==> src/rtl/waterfall_fb_sequencer_if.sv <==
`default_nettype none
// ---------------------------------------------------------------------------
// Module   : waterfall_fb_sequencer_if
// Brief    : Frame-buffer port and sample-stream handshake for the sequencer.
// Revision : 1.0
// ---------------------------------------------------------------------------
interface waterfall_fb_sequencer_if #(
    parameter int ADDR_W = 17,
    parameter int PIX_W  = 8
);
    logic [ADDR_W-1:0] fb_addr;
    logic [PIX_W-1:0]  fb_wdata;
    logic              fb_we;
    logic [PIX_W-1:0]  smp_data;
    logic              smp_valid;
    logic              smp_ready;

    modport master (
        output fb_addr, fb_wdata, fb_we, smp_ready,
        input  smp_data, smp_valid
    );

    modport slave (
        input  fb_addr, fb_wdata, fb_we, smp_ready,
        output smp_data, smp_valid
    );
endinterface
`default_nettype wire

==> src/rtl/waterfall_fb_sequencer.sv <==
`default_nettype none
// ---------------------------------------------------------------------------
// Module   : waterfall_fb_sequencer
// Brief    : Scrolling waterfall frame-buffer sequencer: clear, circular video
//            reads, and one new row per SCROLL_DIV frames during lower blanking.
// Revision : 1.0
// ---------------------------------------------------------------------------
module waterfall_fb_sequencer #(
    parameter int H_RES      = 320,
    parameter int V_RES      = 240,
    parameter int PIX_W      = 8,
    parameter int SCROLL_DIV = 4,
    parameter int ADDR_W     = 17
) (
    input  wire logic         clk,
    input  wire logic         resetn,
    input  wire logic [8:0]   x,
    input  wire logic [7:0]   y,
    input  wire logic         lower_blank,
    input  wire logic         mode,
    input  wire logic         freeze,
    waterfall_fb_sequencer_if.master fb,
    output logic              clear_done,
    output logic [7:0]        row_offset,
    output logic              underrun
);
    localparam int                COL_W      = $clog2(H_RES + 1);
    localparam logic [ADDR_W-1:0] c_H_RES    = ADDR_W'(H_RES);
    localparam logic [ADDR_W-1:0] c_V_RES    = ADDR_W'(V_RES);
    localparam logic [ADDR_W-1:0] c_CLR_LAST = ADDR_W'(H_RES * V_RES - 1);
    localparam logic [COL_W-1:0]  c_COL_END  = COL_W'(H_RES);
    localparam logic [COL_W-1:0]  c_COL_LAST = COL_W'(H_RES - 1);
    localparam logic [7:0]        c_ROW_LAST = 8'(V_RES - 1);
    localparam logic [7:0]        c_DIV_LAST = 8'(SCROLL_DIV - 1);

    typedef enum logic [1:0] {
        S_CLEAR = 2'd0,
        S_VIDEO = 2'd1,
        S_WRITE = 2'd2,
        S_WAIT  = 2'd3
    } state_t;

    state_t             r_state, w_state;
    logic [ADDR_W-1:0]  r_fb_addr, w_fb_addr;
    logic [PIX_W-1:0]   r_fb_wdata, w_fb_wdata;
    logic               r_fb_we, w_fb_we;
    logic               r_smp_ready, w_smp_ready;
    logic               r_clear_done, w_clear_done;
    logic [7:0]         r_row_offset, w_row_offset;
    logic               r_underrun, w_underrun;
    logic [7:0]         r_scroll_cnt, w_scroll_cnt;
    logic [COL_W-1:0]   r_col, w_col;
    logic [PIX_W-1:0]   r_bar_val, w_bar_val;
    logic               r_mode, w_mode;
    logic               r_lb_d;
    logic [ADDR_W-1:0]  r_row_mod, w_row_mod, w_row_sum, w_rd_addr;
    logic [8:0]         r_x_d;
    logic [PIX_W-1:0]   w_sample, w_bar;

    assign fb.fb_addr   = r_fb_addr;
    assign fb.fb_wdata  = r_fb_wdata;
    assign fb.fb_we     = r_fb_we;
    assign fb.smp_ready = r_smp_ready;
    assign clear_done   = r_clear_done;
    assign row_offset   = r_row_offset;
    assign underrun     = r_underrun;

    // Video read pipeline: stage 1 folds the circular row, stage 2 forms the address.
    assign w_row_sum = ADDR_W'(y) + ADDR_W'(r_row_offset);
    assign w_row_mod = (w_row_sum >= c_V_RES) ? (w_row_sum - c_V_RES) : w_row_sum;
    assign w_rd_addr = r_row_mod * c_H_RES + ADDR_W'(r_x_d);

    always_ff @(posedge clk) begin
        if (!resetn) begin
            r_state      <= S_CLEAR;
            r_fb_addr    <= '0;
            r_fb_wdata   <= '0;
            r_fb_we      <= 1'b0;
            r_smp_ready  <= 1'b0;
            r_clear_done <= 1'b0;
            r_row_offset <= '0;
            r_underrun   <= 1'b0;
            r_scroll_cnt <= '0;
            r_col        <= '0;
            r_bar_val    <= '0;
            r_mode       <= 1'b0;
            r_lb_d       <= 1'b0;
            r_row_mod    <= '0;
            r_x_d        <= '0;
        end else begin
            r_state      <= w_state;
            r_fb_addr    <= w_fb_addr;
            r_fb_wdata   <= w_fb_wdata;
            r_fb_we      <= w_fb_we;
            r_smp_ready  <= w_smp_ready;
            r_clear_done <= w_clear_done;
            r_row_offset <= w_row_offset;
            r_underrun   <= w_underrun;
            r_scroll_cnt <= w_scroll_cnt;
            r_col        <= w_col;
            r_bar_val    <= w_bar_val;
            r_mode       <= w_mode;
            r_lb_d       <= lower_blank;
            r_row_mod    <= w_row_mod;
            r_x_d        <= x;
        end
    end

    always_comb begin
        w_state      = r_state;
        w_fb_addr    = r_fb_addr;
        w_fb_wdata   = r_fb_wdata;
        w_fb_we      = r_fb_we;
        w_smp_ready  = 1'b0;
        w_clear_done = r_clear_done;
        w_row_offset = r_row_offset;
        w_underrun   = r_underrun;
        w_scroll_cnt = r_scroll_cnt;
        w_col        = r_col;
        w_bar_val    = r_bar_val;
        w_mode       = r_mode;
        w_sample     = fb.smp_valid ? fb.smp_data : '0;
        w_bar        = (r_col == '0) ? w_sample : r_bar_val;

        case (r_state)
            S_CLEAR: begin
                w_fb_wdata = '0;
                if (!r_fb_we) begin
                    w_fb_we   = 1'b1;
                    w_fb_addr = '0;
                end else if (r_fb_addr == c_CLR_LAST) begin
                    w_fb_we      = 1'b0;
                    w_clear_done = 1'b1;
                    w_state      = S_VIDEO;
                end else begin
                    w_fb_addr = r_fb_addr + 1'b1;
                end
            end
            S_VIDEO: begin
                w_fb_we   = 1'b0;
                w_fb_addr = w_rd_addr;
                if (lower_blank && !r_lb_d) begin
                    w_scroll_cnt = (r_scroll_cnt == c_DIV_LAST) ? 8'd0 : r_scroll_cnt + 8'd1;
                    if ((r_scroll_cnt == c_DIV_LAST) && !freeze) begin
                        w_state     = S_WRITE;
                        w_mode      = mode;
                        w_col       = '0;
                        w_smp_ready = 1'b1;
                    end else begin
                        w_state = S_WAIT;
                    end
                end
            end
            S_WRITE: begin
                // First cycle only fetches; each later cycle writes the pixel fetched before it.
                if (r_col == c_COL_END) begin
                    w_fb_we      = 1'b0;
                    w_fb_wdata   = '0;
                    w_row_offset = (r_row_offset == c_ROW_LAST) ? 8'd0 : r_row_offset + 8'd1;
                    w_state      = S_WAIT;
                end else begin
                    w_fb_we     = 1'b1;
                    w_fb_addr   = ADDR_W'(r_row_offset) * c_H_RES + ADDR_W'(r_col);
                    w_col       = r_col + 1'b1;
                    w_smp_ready = r_mode && (r_col != c_COL_LAST);
                    if (r_mode) begin
                        w_fb_wdata = w_sample;
                        if (!fb.smp_valid) w_underrun = 1'b1;
                    end else begin
                        w_bar_val  = w_bar;
                        w_fb_wdata = (ADDR_W'(r_col) < ADDR_W'(w_bar)) ? w_bar : '0;
                    end
                end
            end
            S_WAIT: begin
                w_fb_we   = 1'b0;
                w_fb_addr = w_rd_addr;
                if (!lower_blank) w_state = S_VIDEO;
            end
            default: w_state = S_CLEAR;
        endcase
    end
endmodule
`default_nettype wire

==> src/flat_wrapper.sv <==
// flat-port wrapper written by rule: the top's interface ports become plain ports
module waterfall_fb_sequencer_flat 
#(
    parameter int H_RES      = 320,
    parameter int V_RES      = 240,
    parameter int PIX_W      = 8,
    parameter int SCROLL_DIV = 4,
    parameter int ADDR_W     = 17
)
  (clk, resetn, x, y, lower_blank, mode, freeze, clear_done, row_offset, underrun, fb_fb_addr, fb_fb_wdata, fb_fb_we, fb_smp_ready, fb_smp_data, fb_smp_valid);
  waterfall_fb_sequencer_if #(.ADDR_W(ADDR_W), .PIX_W(PIX_W)) fb_i ();
  input  wire logic clk;
  input  wire logic resetn;
  input  wire logic [8:0] x;
  input  wire logic [7:0] y;
  input  wire logic lower_blank;
  input  wire logic mode;
  input  wire logic freeze;
  output logic clear_done;
  output logic [7:0] row_offset;
  output logic underrun;
  output wire logic [$bits(fb_i.fb_addr)-1:0] fb_fb_addr;
  output wire logic [$bits(fb_i.fb_wdata)-1:0] fb_fb_wdata;
  output wire logic [$bits(fb_i.fb_we)-1:0] fb_fb_we;
  output wire logic [$bits(fb_i.smp_ready)-1:0] fb_smp_ready;
  input wire logic [$bits(fb_i.smp_data)-1:0] fb_smp_data;
  input wire logic [$bits(fb_i.smp_valid)-1:0] fb_smp_valid;
  assign fb_fb_addr = fb_i.fb_addr;
  assign fb_fb_wdata = fb_i.fb_wdata;
  assign fb_fb_we = fb_i.fb_we;
  assign fb_smp_ready = fb_i.smp_ready;
  assign fb_i.smp_data = fb_smp_data;
  assign fb_i.smp_valid = fb_smp_valid;
  waterfall_fb_sequencer #(.H_RES(H_RES), .V_RES(V_RES), .PIX_W(PIX_W), .SCROLL_DIV(SCROLL_DIV), .ADDR_W(ADDR_W)) u_core (.clk(clk), .resetn(resetn), .x(x), .y(y), .lower_blank(lower_blank), .mode(mode), .freeze(freeze), .fb(fb_i), .clear_done(clear_done), .row_offset(row_offset), .underrun(underrun));
endmodule
==> config.mk <==
export PLATFORM = ihp-sg13g2
export DESIGN_NAME = waterfall_fb_sequencer_flat
export DESIGN_NICKNAME = d
export VERILOG_FILES = /design/src/rtl/waterfall_fb_sequencer_if.sv /design/src/rtl/waterfall_fb_sequencer.sv /design/src/flat_wrapper.sv
export SDC_FILE = /design/constraint.sdc
export NUM_CORES = 1
export LEC_CHECK = 0
export ABC_CLOCK_PERIOD_IN_PS = 2120
export BUFFER_PORTS_ARGS = -buffer_cell sg13g2_buf_4
export CORE_UTILIZATION = 40
export CTS_CLUSTER_SIZE = 7
export DETAILED_ROUTE_END_ITERATION = 7
export PLACE_DENSITY = 0.63
export SYNTH_ARGS = -nofsm -noshare
export SYNTH_HDL_FRONTEND = slang
export SYNTH_SLANG_ARGS = --single-unit
==> constraint.sdc <==
create_clock -name clk -period 2.12 [get_ports clk]
set_clock_uncertainty 0.1 [all_clocks]
set_input_delay 0.636 -clock clk [delete_from_list [all_inputs] [get_ports clk]]
set_output_delay 0.636 -clock clk [all_outputs]
set_load 0.03 [all_outputs]
==> results.yml, run 1 <==
die:
  die-area_sq_um: 43900
  num_tap_cells: 0
  num_io_pins: 68
  die_h_um: 209
  core-area_sq_um: 29600
  die_x_um: 209
  fp-row-count: 45
  start_util: 0.412
cts:
  clkSlewWorstSetupHoldPaths_ns: 0.03
  cts_tree: "done"
  clkSinkCount: 85
  cts-root-buf: "buf_8"
  htree_levels: 4
  clkLatencyLatePin_ns: 0.30
  clockBufferDepth: 2
  cts_buffers: 17
global_routing:
  grt_overflow: 0
  grt_use_total: 0.0793
  grt_antenna_before_repair: 0
  grt_max_degree: 17
  grt_pass1_wl_um: 41500
  grt_pass1_vias: 6829
yosys:
  synth_area_sq_um: 12200
  synth-seq-cells: 85
  synth_xor_area_frac: 0.0918
  synth-warning-count: 1
  synthSimpleGateAreaFrac: 0.265
  muxShareOfSynthArea: 0.0212
  yosysSeqAreaShare: 0.342
  synth_comb_area_leader: "simple AND/OR/NAND/NOR gates"
  synth-compound-area-share: 0.199
  synth_ff_type: "dfrbpq_1"
  avgSynthCellArea_sq_um: 13.3
  synth_cell_types: 39
  syn_inst: 914
timing:
  holdWs_ns: 0.190
  slew_headroom: 0.878
  timing.fmax_mhz: 492
  setup_violations: 0
  rsz0062_at_grt: "no"
  fin_crit_sh: 0.958
  tightest_slew_ns: 0.306
  hold_viol: 0
  drv_fanout: 1
  slew_viol_final: 0
  period_needed_ns: 2.03
min_path:
  hp-class: "reg -> reg"
routing:
  drt_pre_antenna_iters: 4
  top_layer_used: "Metal5"
  metal4_length_um: 583
  drc_errors: 0
  dr_total_vias: 6712
  drt-initial-drc-count: 408
  final_antenna_net_count: 0
  routedWlPerCell_um: 22.2
  drt-metal2-wl_um: 13000
  viasPerCell: 5.79
  wl_um: 25800
  wl_metal3_um: 12100
critical_path:
  cp_num_buf_inv: 3
  path_cells: "buf_4 > nor2_1 > nor2_1 > a221oi_1 > buf_2 > a221oi_1 > o21ai_1 > nand3_1 > buf_1 > o21ai_1 > a21oi_1 > or3_1 > and4_1"
  critical_path_class: "in -> reg"
  cp.arrival_ns: 2.12
  crit_path_start_kind: "primary input"
  crit_slowest_cell: "o21ai_1"
  slowest_delay_ns: 0.22
  crit_fanout: 5
  end_kind: "flop"
  cp.required_ns: 2.20
  crit_family: "compound AO/OA/AOI/OAI gates"
cells_and_area:
  diodes: 0
  drive_above_1_share: 0.0966
  regArea_sq_um: 4160
  multi_input_area_sq_um: 7040
  layout-area-overhead-vs-synth_pct: 23.3
  fillCellCount: 1828
  num-nets-final: 1182
power_and_ir_drop:
  p_leak_nw: 969
  power_w: 0.00417
  p_per_area_nw_per_um2: 278
  irDropWorstVdd_mv: 5.91
placed_design:
  io_buffers: 67
  detailed_place_hpwl_um: 20700
  gp_congestion: 0.492
status:
  violations: "max-fanout violations"
  status: "finished, violations left"
job:
  max_cap_viol_count: 0
==> path summary, 6_finish.rpt <==
path                                                   start                                  to  slack (ns)  cells past startpoint
worst min register to register  u_core.underrun$_SDFFE_PN0P_        u_core.underrun$_SDFFE_PN0P_        0.19                      2
worst max-delay path                                    y[2]      u_core.r_row_mod[6]$_SDFF_PN0_        0.09                     13
worst max register to register  u_core.r_col[2]$_SDFFE_PN0P_  u_core.fb.fb_wdata[6]$_SDFFE_PN0P_        0.16                     12
worst min-delay path            u_core.underrun$_SDFFE_PN0P_        u_core.underrun$_SDFFE_PN0P_        0.19                      2
==> routing by layer <==
layer,track usage,vias up
Metal5,0.000393,-
Metal3,0.136,110
Metal1,-,3617
Metal4,0.000801,2
Metal2,0.185,2983
==> cells by family (layout without fill, tap and decap cells) <==
kind of cell | count (synthesis) | in the layout
buffers and inverters | 127 | 289
other | 2 | 86
flip-flops | 85 | 85
multiplexers | 14 | 14
AND/OR/NAND/NOR | 372 | 372
XOR/XNOR | 77 | 77
AO/OA/AOI/OAI | 237 | 237
==> through the flow <==
stage	cells	util	worst slack [ns]	setup TNS (ns)	area [sq um]
floorplan	998	-	-0.110	-0.196	12800
global placement	1130	0.479	-0.220	-0.678	14200
detailed placement	1130	0.479	-0.232	-0.828	14200
CTS	1158	0.507	0.0978	0	15000
global route	1160	0.508	0.00608	0	15000
finish	1160	0.508	0.0885	0	15000
==> synth_stat cells (2+ instances only) <==
library cell,instances,area share
nor2_1,120,0.072
o21ai_1,93,0.069
dfrbpq_1,85,0.34
nand2_1,69,0.041
a21oi_1,61,0.045
xnor2_1,51,0.061
buf_1,48,0.029
inv_1,48,0.021
and2_1,43,0.032
a22oi_1,41,0.037
nand3_1,36,0.027
a221oi_1,26,0.031
xor2_1,26,0.031
nor3_1,23,0.017
buf_2,19,0.014
nand4_1,17,0.015
a21o_1,15,0.016
mux2_1,12,0.018
nor2b_1,11,0.0082
or2_1,10,0.0075
buf_4,8,0.0095
and4_1,7,0.0083
nor4_1,7,0.0063
or3_1,7,0.0073
nand2b_1,5,0.0037
nand3b_1,5,0.0052
and3_1,4,0.0042
nor4_2,3,0.0054
buf_8,2,0.0039
mux2_2,2,0.0033
nand2_2,2,0.0018
==> cell usage in the layout, fill, tap and decap left out, types with 43 or more instances in the layout <==
master | Yosys | layout
inv_1 | 48 | 59
buf_1 | 48 | 129
xnor2_1 | 51 | 51
buf_4 | 8 | 69
nor2_1 | 120 | 120
a21oi_1 | 61 | 61
and2_1 | 43 | 43
o21ai_1 | 93 | 93
tiehi | 1 | 85
dfrbpq_1 | 85 | 85
nand2_1 | 69 | 69
==> final cells by class <==
cell class	instances	area share
clock buffer	17	0.0500
clock inverter	11	0.00399
inverter	50	0.0186
multi-input combinational	700	0.469
sequential	85	0.278
tie	86	0.0416
timing repair buffer	211	0.139
==> worst reg2reg max path: cells and delay by family (launching register included) <==
kind	cells	stage delay [ns]
flip-flops	1	0.19
AO/OA/AOI/OAI	4	0.43
multiplexers	1	0.17
buffers and inverters	2	0.28
AND/OR/NAND/NOR	5	0.67
==> registers in the layout, indices dropped and copies added (netlist names) <==
signal / flops
u_core.clear_done: 1
u_core.fb.fb_addr: 17
u_core.fb.fb_wdata: 8
u_core.fb.fb_we: 1
u_core.fb.smp_ready: 1
u_core.r_bar_val: 8
u_core.r_col: 9
u_core.r_lb_d: 1
u_core.r_mode: 1
u_core.r_row_mod: 10
u_core.r_scroll_cnt: 8
u_core.r_state: 2
u_core.r_x_d: 9
u_core.row_offset: 8
u_core.underrun: 1
==> what timing repair did <==
item | CTS | global route
hold buffers | 0 | 0
gates resized for setup | 0 | 1
setup buffers | 0 | 2
setup endpoints to repair | 0 | 10
==> power by group <==
group	internal, W	switching, W
logic	0.000121	0.000157
registers	0.00219	0.0000137
clock network	0.00115	0.000543
total	0.00346	0.000714
No activity file was read; power rests on OpenSTA's default activity.
==> run 2, diff against run 1 <==
ABC_CLOCK_PERIOD_IN_PS = 2070   (was 2120)
PLACE_DENSITY = 0.61   (was 0.63)
clock period = 2.07 ns   (was 2.12 ns; I/O delays follow)
==> results.yml, run 2 (synthesis gave the netlist of run 1 again) <==
critical_path:
  slowest_delay_ns: 0.14
  crit_top_cell: "o21ai_1"
  critical_path_class: "in -> reg"
  cp.required_ns: 2.14
  crit_path_start_kind: "primary input"
  crit_family: "compound AO/OA/AOI/OAI gates"
  r2r-start: "u_core.r_col[0]$_SDFFE_PN0P_"
  rr_worst_depth: 12
  cp.arrival_ns: 2.13
  crit_start: "y[0]"
  rrSetupSlack_ns: 0.10
  crit_slowest_cell: "and4_1"
  path_cells: "buf_4 > nand2_2 > o21ai_1 > a221oi_1 > buf_2 > buf_8 > o21ai_1 > o21ai_1 > buf_1 > nand3_1 > nand4_1 > buf_2 > o21ai_1 > a21o_1 > and4_1"
  cp_num_buf_inv: 5
  end_kind: "flop"
  crit_fanout: 5
  cp-endpoint: "u_core.r_row_mod[6]$_SDFF_PN0_"
  r2r-end: "u_core.fb.fb_wdata[6]$_SDFFE_PN0P_"
  worstSetupPathDepth: 15
power_and_ir_drop:
  p_sw_w: 0.000730
  p_int_w: 0.00355
  p_leak_nw: 958
  combPwrFrac: 0.067
  swShare: 0.171
  p_seq_frac: 0.529
  p_per_area_nw_per_um2: 281
  p_clk_frac: 0.404
  irDropWorstVdd_mv: 10.8
routing:
  drc_errors: 0
  wl_um: 26400
  viasPerCell: 5.72
  drt-initial-drc-count: 454
  drt_pre_antenna_iters: 4
  final_antenna_net_count: 0
  dr_total_vias: 6732
  routedWlPerCell_um: 22.5
global_routing:
  grt_pass1_vias: 6847
  grt_max_degree: 17
  grt_pass1_wl_um: 42000
  grt_antenna_before_repair: 0
  grt_use_total: 0.0801
  grt_overflow: 0
die:
  num_tap_cells: 0
  die-area_sq_um: 43900
  core-area_sq_um: 29600
  start_util: 0.412
  die_h_um: 209
  fp-row-count: 45
  die_x_um: 209
  num_io_pins: 68
timing:
  timing.fmax_mhz: 486
  slew_viol_final: 0
  setup_slack_ns: 0.0113
  hold_viol: 0
  setup_violations: 0
  slew_headroom: 0.811
  drv_fanout: 1
  rsz0062_at_grt: "yes"
  tightest_slew_ns: 0.475
  holdWs_ns: 0.190
  period_needed_ns: 2.06
  fin_crit_sh: 0.995
placed_design:
  detailed_place_hpwl_um: 21100
  place_inst: 1134
  placed_area_sq_um: 14200
  pre_cts_ws_ns: -0.323
  io_buffers: 67
  gp_congestion: 0.487
cts:
  clockBufferDepth: 2
  cts_buffers: 17
  htree_levels: 4
  cts_tree: "done"
  clkLatencyLatePin_ns: 0.31
  ctsHoldBuffers: 0
  cts-root-buf: "buf_8"
  clkSinkCount: 85
  clkSlewWorstSetupHoldPaths_ns: 0.03
cells_and_area:
  final_cell_mix: "buf_1 (138), nor2_1 (117), o21ai_1 (93)"
  drive_above_1_share: 0.109
  largest_reg_flops: 17
  diodes: 0
  design_area_sq_um: 15200
  final_common_cell: "buf_1"
  num-nets-final: 1198
  fin_cells: 1176
  layout-area-overhead-vs-synth_pct: 25.0
min_path:
  hp-class: "reg -> reg"
  holdPathStages: 2
status:
  status: "finished, violations left"
  violations: "max-fanout violations"
job:
  max_cap_viol_count: 0
[run 2: changes by cell type in the layout (fill, tap and decap cells not counted), sizes merged]
cell  previous run  this run
buf            228       244
[run 2: routing by layer]
metal	vias to the layer above	track usage	wire, um
Metal1	3648	-	-
Metal2	2991	0.188	13500
Metal3	93	0.137	12400
Metal4	0	0	547
Metal5	-	0	0
[run 2: timing repair]
action / CTS / global route
endpoints found under the setup margin: 2 / 16
cloned: 0 / 0
pin swaps: 2 / 22
gates resized for setup: 0 / 17
setup buffers: 2 / 12
[run 2: worst reg2reg max path, delay by kind of cell (launching register included)]
| kind | cells | stage delay [ns] |
|---|---|---|
| buffers and inverters | 2 | 0.28 |
| AOI/OAI and AO/OA | 4 | 0.44 |
| muxes | 1 | 0.16 |
| DFF | 1 | 0.18 |
| and+or+nand+nor | 5 | 0.71 |
[run 2: power by group through the flow]
stage                     Combinational [W]  Clock [W]  Sequential, W
final                              0.000288    0.00173        0.00226
after global routing               0.000323    0.00183        0.00226
after global placement             0.000277          0        0.00228
after detailed placement           0.000278          0        0.00228
after floorplan                    0.000184          0        0.00227
after CTS                          0.000281    0.00177        0.00226
[run 2: area by class of cell]
| cell class | instances | area [sq um] |
|---|---|---|
| clock buffer | 17 | 749 |
| clock inverter | 11 | 59.9 |
| tie | 86 | 624 |
| sequential | 85 | 4160 |
| multi-input combinational | 700 | 7070 |
| fill | 1835 | 14300 |
| inverter | 50 | 279 |
| timing repair buffer | 227 | 2270 |
[run 2: how the worst min path moves through the flow]
stage,start,endpoint
floorplan,u_core.r_x_d[0]$_SDFF_PN0_,u_core.fb.fb_addr[0]$_SDFFE_PN0P_
global placement,u_core.underrun$_SDFFE_PN0P_,u_core.underrun$_SDFFE_PN0P_
detailed placement,u_core.underrun$_SDFFE_PN0P_,u_core.underrun$_SDFFE_PN0P_
CTS,u_core.r_x_d[0]$_SDFF_PN0_,u_core.fb.fb_addr[0]$_SDFFE_PN0P_
global route,u_core.r_x_d[0]$_SDFF_PN0_,u_core.fb.fb_addr[0]$_SDFFE_PN0P_
finish,u_core.r_x_d[0]$_SDFF_PN0_,u_core.fb.fb_addr[0]$_SDFFE_PN0P_
[run 2: through the flow]
| step | TNS, ns | util | total power, W |
|---|---|---|---|
| floorplan | -0.302 | - | 0.00246 |
| global placement | -0.887 | 0.480 | 0.00256 |
| detailed placement | -1.08 | 0.480 | 0.00256 |
| CTS | 0 | 0.508 | 0.00431 |
| global route | -0.317 | 0.515 | 0.00441 |
| finish | 0 | 0.515 | 0.00428 |
